## config.mk

```make
export PLATFORM = ihp-sg13g2
export DESIGN_NAME = muldiv_unit
export DESIGN_NICKNAME = d
export VERILOG_FILES = /design/src/rtl/muldiv_pkg.sv /design/src/rtl/muldiv_iter.sv /design/src/rtl/muldiv_unit.sv
export SDC_FILE = /design/constraint.sdc
export NUM_CORES = 1
export LEC_CHECK = 0
export ABC_CLOCK_PERIOD_IN_PS = 2900
export BUFFER_PORTS_ARGS = -buffer_cell sg13g2_buf_2
export CAP_MARGIN = 20
export CORE_UTILIZATION = 60
export CTS_CLUSTER_DIAMETER = 100
export DETAILED_ROUTE_END_ITERATION = 16
export GPL_ROUTABILITY_DRIVEN = 0
export PLACE_DENSITY = 0.81
export SLEW_MARGIN = 10
export SYNTH_ARGS = -nofsm -noshare
export SYNTH_HDL_FRONTEND = slang
export SYNTH_SLANG_ARGS = --single-unit
```

## constraint.sdc

```tcl
create_clock -name clk -period 2.9 [get_ports clk]
set_input_delay 0.58 -clock clk [delete_from_list [all_inputs] [get_ports clk]]
set_output_delay 0.58 -clock clk [all_outputs]
set_load 0.005 [all_outputs]
```

## src/rtl/muldiv_pkg.sv

```systemverilog
// Shared encodings for the multiply/divide unit; the decoder drives `op` with these.
package muldiv_pkg;

    localparam logic [2:0] OP_MULTU = 3'b000;
    localparam logic [2:0] OP_DIVU  = 3'b001;
    localparam logic [2:0] OP_MTHI  = 3'b010;
    localparam logic [2:0] OP_MTLO  = 3'b011;
    localparam logic [2:0] OP_MULT  = 3'b100;
    localparam logic [2:0] OP_DIV   = 3'b101;

    typedef enum logic [1:0] {
        S_IDLE,
        S_RUN,
        S_DONE
    } state_t;

endpackage

```

## src/rtl/muldiv_iter.sv

```systemverilog
// One combinational iteration: shift-add step for multiply (LSB first),
// restoring shift-subtract step for divide (MSB first).
module muldiv_iter #(
    parameter int WIDTH = 32
) (
    input  logic             is_div,
    input  logic [WIDTH-1:0] part,
    input  logic             shift_in,
    input  logic [WIDTH-1:0] opnd,
    output logic [WIDTH-1:0] part_nxt,
    output logic             q_bit
);

    logic [WIDTH:0]   sum;
    logic [WIDTH:0]   shifted;
    logic [WIDTH-1:0] diff;

    always_comb begin
        sum      = {1'b0, part} + (shift_in ? {1'b0, opnd} : (WIDTH+1)'(0));
        shifted  = {part, shift_in};
        // when the subtraction is taken its true result is below 2^WIDTH, so modular width suffices
        diff     = shifted[WIDTH-1:0] - opnd;
        if (is_div) begin
            q_bit    = shifted >= {1'b0, opnd};
            part_nxt = q_bit ? diff : shifted[WIDTH-1:0];
        end else begin
            q_bit    = sum[0];
            part_nxt = sum[WIDTH:1];
        end
    end

endmodule

```

## src/rtl/muldiv_unit.sv

```systemverilog
// Iterative MULTU/DIVU unit owning HI/LO. Signed MULT/DIV are built only when
// MULDIV_SIGNED_EN is defined.
//   state  | meaning
//   S_IDLE | waiting for start
//   S_RUN  | one iteration per cycle, busy high
//   S_DONE | one-cycle done pulse, new hi/lo visible
module muldiv_unit
    import muldiv_pkg::*;
#(
    parameter  int WIDTH = 32,
    localparam int CNT_W = $clog2(WIDTH) + 1
) (
    input  logic             clk,
    input  logic             reset_n,
    input  logic             start,
    input  logic [2:0]       op,
    input  logic [WIDTH-1:0] a,
    input  logic [WIDTH-1:0] b,
    input  logic             abort,
    output logic             busy,
    output logic             done,
    output logic             div_by_zero,
    output logic [WIDTH-1:0] hi,
    output logic [WIDTH-1:0] lo
);

    state_t           state, state_nxt;
    logic [CNT_W-1:0] cnt;
    logic [WIDTH-1:0] part, shreg, opnd;
    logic             is_div, dbz;
    logic             op_signed, op_long, op_mt, accept, last;
    logic [WIDTH-1:0] a_in, b_in;
    logic [WIDTH-1:0] part_nxt, sh_nxt, fin_hi, fin_lo;
    logic             q_bit;
`ifdef MULDIV_SIGNED_EN
    logic             neg_q, neg_r;
`endif

    always_comb begin
        op_signed = 1'b0;
        a_in      = a;
        b_in      = b;
`ifdef MULDIV_SIGNED_EN
        op_signed = (op == OP_MULT) || (op == OP_DIV);
        if (op_signed && a[WIDTH-1]) a_in = -a;
        if (op_signed && b[WIDTH-1]) b_in = -b;
`endif
        op_long = (op == OP_MULTU) || (op == OP_DIVU) || op_signed;
        op_mt   = (op == OP_MTHI) || (op == OP_MTLO);
        accept  = start && !abort && (state != S_RUN) && (op_long || op_mt);
        last    = cnt == CNT_W'(WIDTH - 1);
    end

    always_ff @(posedge clk) begin
        if (!reset_n) state <= S_IDLE;
        else          state <= state_nxt;
    end

    always_comb begin
        state_nxt = state;
        case (state)
            S_RUN: begin
                if (abort)     state_nxt = S_IDLE;
                else if (last) state_nxt = S_DONE;
            end
            default: begin
                if (accept) state_nxt = op_long ? S_RUN : S_DONE;
                else        state_nxt = S_IDLE;
            end
        endcase
    end

    muldiv_iter #(.WIDTH(WIDTH)) u_iter (
        .is_div   (is_div),
        .part     (part),
        .shift_in (is_div ? shreg[WIDTH-1] : shreg[0]),
        .opnd     (opnd),
        .part_nxt (part_nxt),
        .q_bit    (q_bit)
    );

    assign sh_nxt = is_div ? {shreg[WIDTH-2:0], q_bit} : {q_bit, shreg[WIDTH-1:1]};

    always_comb begin
        fin_hi = part_nxt;
        fin_lo = sh_nxt;
`ifdef MULDIV_SIGNED_EN
        if (!is_div && neg_q) begin
            {fin_hi, fin_lo} = -{part_nxt, sh_nxt};
        end else if (is_div) begin
            if (neg_q) fin_lo = -sh_nxt;
            if (neg_r) fin_hi = -part_nxt;
        end
`endif
        // zero divisor leaves the dividend in the remainder; quotient is forced to all ones
        if (dbz) fin_lo = '1;
    end

    always_ff @(posedge clk) begin
        if (!reset_n) begin
            hi     <= '0;
            lo     <= '0;
            part   <= '0;
            shreg  <= '0;
            opnd   <= '0;
            cnt    <= '0;
            is_div <= 1'b0;
            dbz    <= 1'b0;
`ifdef MULDIV_SIGNED_EN
            neg_q  <= 1'b0;
            neg_r  <= 1'b0;
`endif
        end else begin
            if (accept) begin
                if (op_long) begin
                    is_div <= op[0];
                    dbz    <= op[0] && (b == '0);
                    part   <= '0;
                    cnt    <= '0;
                    shreg  <= op[0] ? a_in : b_in;
                    opnd   <= op[0] ? b_in : a_in;
`ifdef MULDIV_SIGNED_EN
                    neg_q  <= op_signed && (a[WIDTH-1] ^ b[WIDTH-1]);
                    neg_r  <= op_signed && op[0] && a[WIDTH-1];
`endif
                end else begin
                    dbz <= 1'b0;
                    if (op == OP_MTHI) hi <= a;
                    else               lo <= a;
                end
            end
            if (state == S_RUN && !abort) begin
                part  <= part_nxt;
                shreg <= sh_nxt;
                cnt   <= cnt + CNT_W'(1);
                if (last) begin
                    hi <= fin_hi;
                    lo <= fin_lo;
                end
            end
        end
    end

    assign busy        = state == S_RUN;
    assign done        = state == S_DONE;
    assign div_by_zero = (state == S_DONE) && dbz;

endmodule
```

### After elaboration in Yosys (flattened, before gate mapping)

Cells that the tools add are included.

| word-level totals | value |
|---|---|
| register bits after elaboration | 170 |
| input port bits | 71 |
| output and inout port bits | 67 |
| word-level logic and storage cells | 71 |

| cells by class | value |
|---|---|
| $add $sub $neg | 3 |
| $lt $le $gt $ge | 1 |
| equality and inequality tests | 8 |
| muxes and demuxes | 34 |
| reduce and logical (&&, ||, !) cells | 16 |

Operators with widths:

| cell | number |
|---|---|
| $mux W32 | 23 |
| $add A32 B33 Y33 | 1 |
| $ge A33 B32 Y1 | 1 |
| $logic_not A32 Y1 | 1 |
| $sub A32 B32 Y32 | 1 |
| $mux W6 | 3 |
| $mux W2 | 5 |
| $add A6 B1 Y6 const B | 1 |
| $eq A3 B2 Y1 const B | 2 |
| $eq A6 B5 Y1 const B | 1 |
| $logic_and A1 B1 Y1 | 6 |
| $reduce_and A2 Y1 | 2 |
| $reduce_bool A2 Y1 | 2 |
| $eq A3 B1 Y1 const B | 1 |
| $logic_not A3 Y1 | 1 |
| $logic_or A1 B1 Y1 | 3 |
| $mux W1 | 3 |
| $ne A3 B2 Y1 const B | 1 |
| $eq A2 B1 Y1 const B | 1 |
| $eq A2 B2 Y1 const B | 1 |
| $ne A2 B1 Y1 const B | 1 |
| $logic_not A1 Y1 | 1 |

### Depth between registers and ports, before layout

Gate-level depths: netlist of the first run.

| depth | value |
|---|---|
| word-level depth | 8 |
| mapped depth | 20 |
| gate-level depth less buffers | 14 |

### Cells and area by module

A second synthesis of the first run with hierarchy kept.

| second synthesis, totals | value |
|---|---|
| cell total of the unflattened synthesis | 1981 |
| area, all modules | 26073.0 um^2 |

By module, submodules not included:

| module | times used | cells an instance | area an instance (um^2) | seq. area each (um^2) |
|---|---|---|---|---|
| muldiv_unit | 1 | 1114 | 17584.3 | 8328.1 |
| muldiv_iter | 1 | 867 | 8488.7 | 0.0 |

### Worst setup path before layout of the first run

Ideal clock, no wire load.

| path | value |
|---|---|
| path type | register to register |
| start | register is_div |
| end | register part[3] |
| library setup time | 0.117 ns |
| data arrival time | 2.338 ns |
| required time | 2.783 ns |
| path slack | 0.446 ns |
| stages on the path, launching flop included | 20 |
| path buffers | 5 |
| clock period less this slack | 2.454 ns |
| cell sequence | dfrbpq_1 -> buf_16 -> mux2_2 -> buf_16 -> or4_2 -> nand4_1 -> buf_4 -> or3_2 -> nand4_1 -> buf_8 -> nand4_1 -> a221oi_1 -> a21oi_2 -> a21oi_2 -> buf_8 -> nand3_1 -> xor2_1 -> mux2_1 -> o21ai_1 -> and2_1 |

| on the way | value |
|---|---|
| cells in the longest elaborated chain, start to end | 5 |
| elaborated cells on any way between the ends | 8 |
| those cells by class | add/sub (2); order compare (1); mux (5) |

RTL lines:

| what | line | source |
|---|---|---|
| start: declaration | muldiv_unit.sv:30 | `logic is_div, dbz;` |
| start signal: assignment | muldiv_unit.sv:116 | `is_div <= op[0];` |
| $mux W1 | muldiv_unit.sv:76 | `.shift_in (is_div ? shreg[WIDTH-1] : shreg[0]),` |
| $mux W32, or another cell as far along | muldiv_iter.sv:19 | `sum = {1'b0, part} + (shift_in ? {1'b0, opnd} : (WIDTH+1)'(0));` |
| $add A32 B33 Y33 / $mux W32 (equally long branches) | muldiv_iter.sv:19, muldiv_iter.sv:25 |  |
| $mux W32 (*) | muldiv_iter.sv:23 | `if (is_div) begin` |
| $mux W32 (*) | muldiv_unit.sv:132 | `if (state == S_RUN && !abort) begin` |
| end signal: assignment | muldiv_unit.sv:133 | `part <= part_nxt;` |
| end: declaration | muldiv_unit.sv:29 | `logic [WIDTH-1:0] part, shreg, opnd;` |

Every way passes the cells marked *; elsewhere a longest branch is shown, timed or not.
A chain may end at the register's enable or synchronous reset.

### Worst setup path after layout of the first run

| path | value |
|---|---|
| start | register shreg[31] |
| end | register part[26] |

| on the way | value |
|---|---|
| cells in the longest elaborated chain, start to end | 5 |
| elaborated cells on any way between the ends | 8 |
| those cells by class | add/sub (2); order compare (1); mux (5) |

RTL lines:

| what | line | source |
|---|---|---|
| start: declaration | muldiv_unit.sv:29 |  |
| start signal: assignment | muldiv_unit.sv:120 | `shreg <= op[0] ? a_in : b_in;` |
| start signal: assignment | muldiv_unit.sv:134 | `shreg <= sh_nxt;` |
| $mux W1 (*) | muldiv_unit.sv:76 |  |
| $mux W32, or another cell as far along | muldiv_iter.sv:19 |  |
| $add A32 B33 Y33 / $mux W32 (equally long branches) | muldiv_iter.sv:19, muldiv_iter.sv:25 |  |
| $mux W32 (*) | muldiv_iter.sv:23 |  |
| $mux W32 (*) | muldiv_unit.sv:132 |  |

Marked as above.

==> load_flow_metrics.sql, run 1 <==
INSERT INTO impl_metrics (metric_group, metric, value, unit) VALUES
('global_route', 'vias_in_the_first_global_route', '14600', ''),
('timing', 'final.period_utilization', '95.5', '%'),
('timing', 'finalSetupViolations', '0', ''),
('timing', 'max_clock_freq', '361', 'MHz'),
('worst_setup_path', 'rrSetupSlack', '0.13', 'ns'),
('place', 'dp_cells', '2283', ''),
('clocking', 'clk_path_buf_depth', '3', ''),
('global_route', 'grt_start_max_net_pins', '17', ''),
('die', 'placement_rows', '54', ''),
('logic_synthesis', 'postSynthCellCount', '1979', ''),
('power', 'totalPowerFinal', '0.00635', 'W'),
('die', 'tapCellCount', '0', ''),
('logic_synthesis', 'synthesis.area', '0.0261', 'mm²'),
('clocking', 'ctsRootBufferMaster', 'sg13g2_buf_8', ''),
('worst_setup_path', 'cp_num_buf_inv', '5', ''),
('global_route', 'grt_util_all_layers', '14.3', '%'),
('detailed_routing', 'drt_first_iter_violations', '1220', ''),
('outcome', 'run_status', 'finished, violations left', ''),
('global_route', 'grt_pass1_wl', '99400', 'µm'),
('layout', 'diodes', '0', ''),
('timing', 'post-route-min-period', '2.77', 'ns'),
('timing', 'slew_violations', '0', ''),
('worst_setup_path', 'path_length_in_cells_of_the_critical_path', '19', ''),
('global_route', 'initial_antenna_violation_count', '0', ''),
('timing', 'tns', '0', 'ns'),
('clocking', 'cts-hold-fix-buffers', '0', ''),
('logic_synthesis', 'ff_latch_count_synth', '170', ''),
('worst_setup_path', 'arrival', '3.02', 'ns'),
('die', 'die_width', '244', 'µm'),
('layout', 'final-instance-count-excl-fill', '2353', ''),
('worst_setup_path', 'crit_path_top_delay_cell', 'sg13g2_dfrbpq_1', ''),
('place', 'post-dp-hpwl', '52100', 'µm'),
('timing', 'drv_fanout', '1', ''),
('outcome', 'failing_checks', 'fanout limit', ''),
('logic_synthesis', 'synth_seq_area_share', '31.9', '%'),
('clocking', 'cts-buffers-inserted', '49', ''),
('timing', 'report.final.hold_viol_count', '0', ''),
('detailed_routing', 'drc', '0', ''),
('detailed_routing', 'detail_route.wl_per_cell', '27.5', 'µm'),
('layout', 'fill_cells', '2085', ''),
('detailed_routing', 'routed_wirelength', '64800', 'µm'),
('worst_setup_path', 'path_cells', 'mux2_2 > buf_2 > buf_1 > and3_1 > nor2_2 > buf_1 > nor4_2 > a21o_1 > a22oi_1 > buf_1 > o21ai_1 > nand4_1 > buf_4 > nand4_1 > nand4_1 > mux2_2 > nor4_1 > and2_1 > or4_1', ''),
('logic_synthesis', 'ys_types', '40', ''),
('worst_setup_path', 'critical_path.endpoint_type', 'flop', ''),
('die', 'die_area', '0.0593', 'mm²'),
('layout', 'final_common_cell', 'sg13g2_o21ai_1', ''),
('detailed_routing', 'route.metal4.wl', '4080', 'µm'),
('layout', 'fin_util', '69.8', '%'),
('layout', 'area.growth.synth_to_final', '13.4', '%'),
('die', 'core', '0.0424', 'mm²'),
('worst_setup_path', 'crit_path_max_fanout', '8', ''),
('power', 'irDropWorstVdd', '6.11', 'mV'),
('clocking', 'ctsHtreeMaxLevel', '5', ''),
('logic_synthesis', 'synthesis.yosys.warnings', '1', ''),
('detailed_routing', 'drt-pass1-iter-count', '5', ''),
('worst_setup_path', 'reg2regPathDepth', '19', ''),
('detailed_routing', 'detailroute.via_count', '15000', ''),
('die', 'fp.dieH', '244', 'µm'),
('worst_setup_path', 'critPathRequiredTime', '3.15', 'ns'),
('detailed_routing', 'wl_metal2', '30400', 'µm'),
('worst_setup_path', 'endpoint', 'part[26]', ''),
('timing', 'worst_slew_margin_rel', '79.5', '%'),
('layout', 'post_route_cells_drive_above_1_share', '9.69', '%'),
('timing', 'skew', '0.00782', 'ns'),
('flow_run', 'maxCapViolations', '0', ''),
('logic_synthesis', 'mean_post_synth_cell_area', '13.2', 'µm²'),
('clocking', 'clk_pin_slew', '0.03', 'ns'),
('power', 'p_leak', '964', 'nW'),
('worst_setup_path', 'reg2reg_to', 'part[26]', ''),
('detailed_routing', 'drt-vias-per-instance', '6.38', ''),
('place', 'port-buffer-count', '137', '');
metal layers:
metal / vias up / part of all wire [%] / global-route usage, %
Metal4: 10 / 6.3 / 0.515
Metal3: 717 / 46 / 23.9
Metal2: 6854 / 47 / 33.7
Metal1: 7420 / - / -
Metal5: - / 0.23 / 0
layout make-up:
cell class / instances / area, µm² / share of cell area [%]
multi-input combinational: 1532 / 15200 / 51.4
sequential: 170 / 8330 / 28.1
timing repair buffer: 361 / 2900 / 9.80
clock buffer: 49 / 1500 / 5.08
tie: 170 / 1230 / 4.17
inverter: 61 / 357 / 1.21
clock inverter: 10 / 54.4 / 0.184
where the power goes:
part | total [W] | switching [W] | internal, W
logic | 0.000645 | 0.000394 | 0.000250
clock network | 0.00245 | 0.000805 | 0.00165
registers | 0.00325 | 0.0000262 | 0.00323
cell usage after synthesis, types with 51 or more instances:
master	count	area, µm²
sg13g2_a21oi_1	209	1900
sg13g2_and2_1	59	535
sg13g2_buf_1	150	1090
sg13g2_dfrbpq_1	170	8330
sg13g2_inv_1	51	278
sg13g2_mux2_1	95	1720
sg13g2_nand2_1	216	1570
sg13g2_nand2b_1	70	635
sg13g2_nor2_1	218	1580
sg13g2_nor3_1	64	581
sg13g2_o21ai_1	219	1990
sg13g2_xnor2_1	82	1190
state kept, by name, indices dropped and copies added, names as in the netlist:
signal and count:
is_div 1, lo 32, state 2, dbz 1, hi 32, part 32, cnt 6, shreg 32
opnd 32
tightest hold or removal path, cell delays in order, from the launching register on:
cell	delay, ns
sg13g2_dfrbpq_1	0.18
sg13g2_o21ai_1	0.04
sg13g2_a21oi_1	0.05
worst min-delay path by stage:
stage / startpoint / end / slack, ns / cells past startpoint
after floorplan: shreg[11] / shreg[11] / 0.29 / 2
after detailed placement: cnt[1] / cnt[1] / 0.30 / 2
after global placement: cnt[1] / cnt[1] / 0.30 / 2
after global routing: cnt[1] / cnt[1] / 0.34 / 2
after CTS: cnt[1] / cnt[1] / 0.31 / 2
final: cnt[1] / cnt[1] / 0.31 / 2
cell families (layout without fill, tap and decap cells):
kind of cell              after synthesis  in the layout  share of synthesized area [%]
other                                   1            170                         0.0278
muxes                                  97             97                           6.76
AOI/OAI and AO/OA                     527            527                           19.7
buffers and inverters                 276            481                           9.91
and+or+nand+nor                       805            805                           25.9
DFF                                   170            170                           31.9
xor gates and xnor gates              103            103                           5.73
timing repair:
item,CTS,global route
setup buffers,0,11
endpoints found under the setup margin,0,43
resized for setup,0,11
metrics by stage:
step,hold slack (ns),setup slack (ns),instance area (µm²)
final,0.312,0.131,29600
after global routing,0.336,-0.0422,29600
after CTS,0.311,0.0242,29500
after detailed placement,0.303,0.0254,27900
after global placement,0.299,0.124,27900
after floorplan,0.287,0.446,27300
No activity file was read; power rests on OpenSTA's default activity.
==> run 2, diff against run 1 <==
--- a/config.mk
+++ b/config.mk
@@ -5,7 +5,7 @@
 export SDC_FILE = /design/constraint.sdc
 export NUM_CORES = 1
 export LEC_CHECK = 0
-export ABC_CLOCK_PERIOD_IN_PS = 2900
+export ABC_CLOCK_PERIOD_IN_PS = 3300
 export BUFFER_PORTS_ARGS = -buffer_cell sg13g2_buf_2
 export CAP_MARGIN = 20
 export CORE_UTILIZATION = 60
==> constraint.sdc (replaced) <==
create_clock -name clk -period 3.3 [get_ports clk]
set_input_delay 0.66 -clock clk [delete_from_list [all_inputs] [get_ports clk]]
set_output_delay 0.66 -clock clk [all_outputs]
set_load 0.005 [all_outputs]
==> run 2 against run 1 <==
  * The run still ends with fanout limit unresolved
  * Hold slack better by 0.012 ns
  * Routed wire length down 0.64%
  * Clock-buffer cell count unchanged
  * Maximum frequency down 11%
  * Largest power group unchanged
==> load_flow_metrics.sql, run 2 (synthesis results as in run 1) <==
INSERT INTO impl_metrics (metric_group, metric, value, unit) VALUES
('detailed_routing', 'drt-pass1-iter-count', '5', ''),
('layout', 'final_common_cell', 'sg13g2_o21ai_1', ''),
('clocking', 'clk_pin_slew', '0.03', 'ns'),
('power', 'totalPowerFinal', '0.00559', 'W'),
('layout', 'final_net_count', '2391', ''),
('detailed_routing', 'detailroute.wirelength.metal3', '29700', 'µm'),
('outcome', 'run_status', 'finished, violations left', ''),
('layout', 'layout_common_cells', 'sg13g2_o21ai_1 (219), sg13g2_nor2_1 (218), sg13g2_nand2_1 (216)', ''),
('worst_setup_path', 'crit_path_max_fanout', '8', ''),
('global_route', 'initial_antenna_violation_count', '0', ''),
('worst_setup_path', 'critPathRequiredTime', '3.55', 'ns'),
('place', 'post-dp-hpwl', '51900', 'µm'),
('worst_setup_path', 'critical_path.endpoint_type', 'flop', ''),
('global_route', 'grt_start_max_net_pins', '17', ''),
('timing', 'tns', '0', 'ns'),
('min_path', 'worstHoldPathType', 'flop to flop', ''),
('timing', 'report.final.hold_viol_count', '0', ''),
('detailed_routing', 'route.metal4.wl', '4050', 'µm'),
('power', 'irDropWorstVdd', '7.28', 'mV'),
('clocking', 'ctsHtreeMaxLevel', '5', ''),
('timing', 'skew', '0.0137', 'ns'),
('worst_setup_path', 'critical_path.reg2reg.startpoint', 'shreg[31]', ''),
('clocking', 'numClockSinks', '170', ''),
('die', 'fp.dieH', '244', 'µm'),
('clocking', 'ctsRootBufferMaster', 'sg13g2_buf_8', ''),
('worst_setup_path', 'setup.worst_path.class', 'flop to flop', ''),
('flow_run', 'maxCapViolations', '0', ''),
('timing', 'final.period_utilization', '93.8', '%'),
('timing', 'finalSetupViolations', '0', ''),
('clocking', 'cts-buffers-inserted', '49', ''),
('die', 'core', '0.0424', 'mm²'),
('detailed_routing', 'drc', '0', ''),
('place', 'dp_cells', '2268', ''),
('detailed_routing', 'detailroute.via_count', '14900', ''),
('timing', 'worstMarginPinSlew', '0.569', 'ns'),
('timing', 'drv_fanout', '1', ''),
('layout', 'post_route_cells_drive_above_1_share', '9.24', '%'),
('clocking', 'clk_latency', '0.38', 'ns'),
('die', 'die_area', '0.0593', 'mm²'),
('worst_setup_path', 'critPathMostFrequentCell', 'sg13g2_a221oi_1', ''),
('die', 'tapCellCount', '0', ''),
('worst_setup_path', 'crit_path_top_delay_cell', 'sg13g2_a221oi_1', ''),
('global_route', 'vias_in_the_first_global_route', '14500', ''),
('detailed_routing', 'postRouteAntennaNets', '0', ''),
('outcome', 'failing_checks', 'fanout limit', ''),
('worst_setup_path', 'rrSetupSlack', '0.21', 'ns'),
('min_path', 'whs_path_depth', '2', ''),
('timing', 'post-route-min-period', '3.09', 'ns'),
('layout', 'area.growth.synth_to_final', '12.5', '%'),
('worst_setup_path', 'path_cells', 'mux2_2 > buf_1 > buf_1 > a21oi_1 > nor2_1 > or3_1 > nor4_1 > a221oi_1 > a221oi_1 > o21ai_1 > a21o_1 > o21ai_1 > a221oi_1 > mux2_1 > nor2_1', ''),
('layout', 'final-instance-count-excl-fill', '2328', ''),
('detailed_routing', 'drt-vias-per-instance', '6.41', ''),
('detailed_routing', 'routed_wirelength', '64300', 'µm'),
('min_path', 'hold_end', 'cnt[3]', ''),
('worst_setup_path', 'arrival', '3.35', 'ns'),
('worst_setup_path', 'reg2regPathDepth', '15', ''),
('global_route', 'grt_pass1_wl', '99600', 'µm'),
('power', 'p_leak', '962', 'nW'),
('detailed_routing', 'drt_first_iter_violations', '1345', ''),
('timing', 'slew_violations', '0', ''),
('worst_setup_path', 'highest_cell_delay_on_the_worst_timing_path', '0.34', 'ns'),
('die', 'placement_rows', '54', ''),
('detailed_routing', 'detail_route.wl_per_cell', '27.6', 'µm'),
('die', 'floorplan.io_pins', '138', ''),
('timing', 'max_clock_freq', '323', 'MHz'),
('clocking', 'clk_path_buf_depth', '3', ''),
('detailed_routing', 'wl_metal2', '30500', 'µm'),
('min_path', 'startpoint_of_the_most_critical_hold_path', 'cnt[3]', ''),
('global_route', 'remaining_overflow_grt', '0', ''),
('clocking', 'post_cts_resize_count', '0', ''),
('layout', 'diodes', '0', ''),
('power', 'power.density_cell_area', '190', 'mW/mm²'),
('worst_setup_path', 'reg2reg_to', 'hi[31]', ''),
('global_route', 'grt_util_all_layers', '14.3', '%'),
('die', 'die_width', '244', 'µm'),
('timing', 'grt_setup_unrepaired', 'false', ''),
('worst_setup_path', 'critPathLaunchType', 'flop', ''),
('clocking', 'cts-hold-fix-buffers', '0', ''),
('clocking', 'cts_tree', 'built', ''),
('place', 'port-buffer-count', '137', ''),
('die', 'start_util', '61.5', '%'),
('timing', 'worst_slew_margin_rel', '77.3', '%');
run 2: changes by cell type in the layout (fill, tap and decap cells not counted), moves of 2 or more:
cell | before | now
sg13g2_a21oi_2 | 4 | 2
sg13g2_buf_1 | 213 | 194
sg13g2_buf_2 | 146 | 142
sg13g2_nor4_1 | 20 | 23
sg13g2_buf_4 | 2 | 0
sg13g2_nor4_2 | 5 | 2
sg13g2_a21oi_1 | 207 | 209
run 2: final cells by class:
cell class	instances	area (µm²)
clock buffers	49	1500
clock inverters	10	54.4
fillers	2153	13100
inverters	61	357
multi-input cells	1532	15200
flip-flops and latches	170	8330
tie cells	170	1230
repair buffers	336	2700
run 2: power breakdown:
group          switching [W]  internal (W)
clock               0.000722       0.00145
combinational       0.000344      0.000215
sequential         0.0000227       0.00283
run 2: timing repair:
item / CTS / global route
endpoints found under the hold margin: 0 / 0
endpoints found under the setup margin: 0 / 3
setup buffers: 0 / 1
run 2: stage by stage:
stage	setup WS, ns	util, %	hold WS (ns)	area, µm²
after floorplan	0.846	-	0.287	27300
after global routing	0.0207	69.2	0.337	29300
final	0.206	69.2	0.325	29300
after detailed placement	0.288	65.5	0.310	27800
after CTS	0.280	69.2	0.318	29300
after global placement	0.374	65.5	0.298	27800
run 2: metal layers:
layer / track usage [%] / vias to the layer above / part of all wire [%]
Metal5: 0 / - / 0.16
Metal4: 0.581 / 15 / 6.3
Metal3: 23.6 / 666 / 46
Metal2: 34.2 / 6869 / 47
Metal1: - / 7364 / -
run 2: how the worst max path moves through the flow:
stage,start,to,slack (ns),cells after the start
final,shreg[31],hi[31],0.21,15
after global routing,shreg[31],hi[31],0.02,15
after CTS,shreg[31],part[26],0.28,15
after detailed placement,shreg[31],hi[31],0.29,15
after global placement,shreg[31],hi[31],0.37,15
after floorplan,is_div,part[3],0.85,19
run 2: critical path: cells and delay by family (launching register included):
| family | cells | cell delay (ns) |
|---|---|---|
| multiplexers | 2 | 0.37 |
| AND/OR/NAND/NOR | 4 | 0.47 |
| flip-flops | 1 | 0.27 |
| buffers and inverters | 2 | 0.40 |
| AO/OA/AOI/OAI | 7 | 1.45 |
==> run 3, diff against run 2 <==
--- a/config.mk
+++ b/config.mk
@@ -13,6 +13,7 @@
 export DETAILED_ROUTE_END_ITERATION = 16
 export GPL_ROUTABILITY_DRIVEN = 0
 export PLACE_DENSITY = 0.81
+export RECOVER_POWER = 25
 export SLEW_MARGIN = 10
 export SYNTH_ARGS = -nofsm -noshare
 export SYNTH_HDL_FRONTEND = slang
==> run 3 against run 2 <==
  * The flow still finishes with violations (fanout limit)
  * Sequential power about the same
  * Routed wire length about the same
  * Sequential share of layout area up 0.10 points
  * Final cell count unchanged
  * Non-clock buffer count unchanged
  * Utilization down 0.25 points
  * Critical path depth unchanged
  * Global-route usage unchanged
  * Clock-buffer cell count unchanged
  * Via count about the same
  * Clock skew up 0.00071 ns
==> load_flow_metrics.sql, run 3 (synthesis results as in run 1) <==
INSERT INTO impl_metrics (metric_group, metric, value, unit) VALUES
('detailed_routing', 'drt-vias-per-instance', '6.41', ''),
('detailed_routing', 'detailroute.via_count', '14900', ''),
('timing', 'max_clock_freq', '322', 'MHz'),
('clocking', 'cts_setup_buffers', '0', ''),
('min_path', 'worstHoldPathType', 'flop to flop', ''),
('timing', 'report.final.hold_viol_count', '0', ''),
('die', 'core', '0.0424', 'mm²'),
('timing', 'holdWs', '0.324', 'ns'),
('timing', 'slew_violations', '0', ''),
('flow_run', 'maxCapViolations', '0', ''),
('power', 'p_leak', '959', 'nW'),
('die', 'start_util', '61.5', '%'),
('die', 'fp.dieH', '244', 'µm'),
('timing', 'worst_slew_margin_rel', '76.6', '%'),
('layout', 'final_common_cell', 'sg13g2_buf_1', ''),
('place', 'postPlaceCellArea', '0.0278', 'mm²'),
('clocking', 'cts_tree', 'built', ''),
('die', 'die_area', '0.0593', 'mm²'),
('clocking', 'cts-buffers-inserted', '49', ''),
('clocking', 'numClockSinks', '170', ''),
('outcome', 'run_status', 'finished, violations left', ''),
('clocking', 'ctsHtreeMaxLevel', '5', ''),
('detailed_routing', 'drc', '0', ''),
('layout', 'post_route_cells_drive_above_1_share', '6.70', '%'),
('layout', 'diodes', '0', ''),
('global_route', 'grt_util_all_layers', '14.3', '%'),
('min_path', 'whs_path_depth', '2', ''),
('power', 'power.density_cell_area', '191', 'mW/mm²'),
('place', 'port-buffer-count', '137', ''),
('timing', 'grt_setup_unrepaired', 'false', ''),
('detailed_routing', 'routed_wirelength', '64300', 'µm'),
('global_route', 'remaining_overflow_grt', '0', ''),
('clocking', 'ctsRootBufferMaster', 'sg13g2_buf_8', ''),
('timing', 'post-route-min-period', '3.11', 'ns'),
('detailed_routing', 'detail_route.wl_per_cell', '27.6', 'µm'),
('worst_setup_path', 'critical_path.endpoint_type', 'flop', ''),
('timing', 'tns', '0', 'ns'),
('global_route', 'initial_antenna_violation_count', '0', ''),
('global_route', 'vias_in_the_first_global_route', '14500', ''),
('global_route', 'grt_start_max_net_pins', '17', ''),
('worst_setup_path', 'critPathRequiredTime', '3.56', 'ns'),
('layout', 'layout_common_cells', 'sg13g2_buf_1 (253), sg13g2_o21ai_1 (219), sg13g2_nor2_1 (218)', ''),
('global_route', 'grt_pass1_wl', '99600', 'µm'),
('power', 'irDropWorstVdd', '7.29', 'mV'),
('timing', 'drv_fanout', '1', ''),
('worst_setup_path', 'critical_path.reg2reg.startpoint', 'shreg[31]', ''),
('timing', 'final.period_utilization', '94.2', '%'),
('worst_setup_path', 'crit_path_max_fanout', '8', ''),
('outcome', 'failing_checks', 'fanout limit', ''),
('worst_setup_path', 'reg2regPathDepth', '15', ''),
('worst_setup_path', 'crit_start', 'shreg[31]', ''),
('clocking', 'clk_path_buf_depth', '3', ''),
('min_path', 'startpoint_of_the_most_critical_hold_path', 'cnt[3]', ''),
('timing', 'worstMarginPinSlew', '0.586', 'ns'),
('detailed_routing', 'drt_first_iter_violations', '1257', ''),
('layout', 'area.growth.synth_to_final', '12.1', '%'),
('die', 'placement_rows', '54', ''),
('timing', 'finalSetupViolations', '0', ''),
('clocking', 'cts-hold-fix-buffers', '0', ''),
('detailed_routing', 'drt-pass1-iter-count', '5', ''),
('detailed_routing', 'postRouteAntennaNets', '0', ''),
('die', 'die_width', '244', 'µm'),
('clocking', 'clk_pin_slew', '0.03', 'ns'),
('die', 'tapCellCount', '0', ''),
('die', 'floorplan.io_pins', '138', ''),
('layout', 'layout.cell_area.non_filler', '0.0292', 'mm²'),
('place', 'post-dp-hpwl', '51900', 'µm'),
('clocking', 'clk_latency', '0.38', 'ns'),
('clocking', 'post_cts_resize_count', '0', ''),
('worst_setup_path', 'critPathLaunchType', 'flop', ''),
('worst_setup_path', 'setup.worst_path.class', 'flop to flop', ''),
('worst_setup_path', 'arrival', '3.36', 'ns'),
('timing', 'skew', '0.0144', 'ns'),
('layout', 'final_net_count', '2391', '');
[run 3: changes by cell type in the layout (fill, tap and decap cells not counted)]
cell / before / now
sg13g2_buf_1: 194 / 253
sg13g2_buf_2: 142 / 83
[run 3: metrics by stage]
step	std cells	total power, W	worst slack (ns)	util, %
final	2328	0.00558	0.192	68.9
after global routing	2328	0.00572	0.0207	68.9
after CTS	2327	0.00556	0.280	69.2
after detailed placement	2268	0.00342	0.288	65.5
after global placement	2268	0.00341	0.374	65.5
after floorplan	2148	0.00328	0.846	-
[run 3: path summary, 6_finish.rpt]
check / to / slack [ns]
worst min-delay path: cnt[3] / 0.32
worst max-delay path: hi[31] / 0.19
worst max register to register: hi[31] / 0.19
worst min register to register: cnt[3] / 0.32
[run 3: critical path, stage by stage, from the launching register on]
cell	delay [ns]
sg13g2_dfrbpq_1	0.26
sg13g2_mux2_2	0.20
sg13g2_buf_1	0.19
sg13g2_buf_1	0.21
sg13g2_a21oi_1	0.13
sg13g2_nor2_1	0.23
sg13g2_or3_1	0.17
sg13g2_nor4_1	0.05
sg13g2_a221oi_1	0.36
sg13g2_a221oi_1	0.16
sg13g2_o21ai_1	0.23
sg13g2_a21o_1	0.21
sg13g2_o21ai_1	0.13
sg13g2_a221oi_1	0.26
sg13g2_mux2_1	0.16
sg13g2_nor2_1	0.03
[run 3: layer usage]
metal	GRT usage (%)	up-vias	wire length [µm]
Metal5	0	-	44
Metal3	23.6	651	29900
Metal2	34.2	6904	30400
Metal4	0.581	6	4030
Metal1	-	7363	-
[run 3: power by group]
part | switching [W] | internal [W]
sequential | 0.0000227 | 0.00283
clock | 0.000720 | 0.00145
combinational | 0.000345 | 0.000213
total | 0.00109 | 0.00449
[run 3: area by class of cell]
cell class | count | area (µm²)
clock buffer | 49 | 1500
clock inverter | 10 | 54.4
fill | 2191 | 13200
inverter | 61 | 357
multi-input combinational | 1532 | 15200
sequential | 170 | 8330
tie | 170 | 1230
timing repair buffer | 336 | 2590
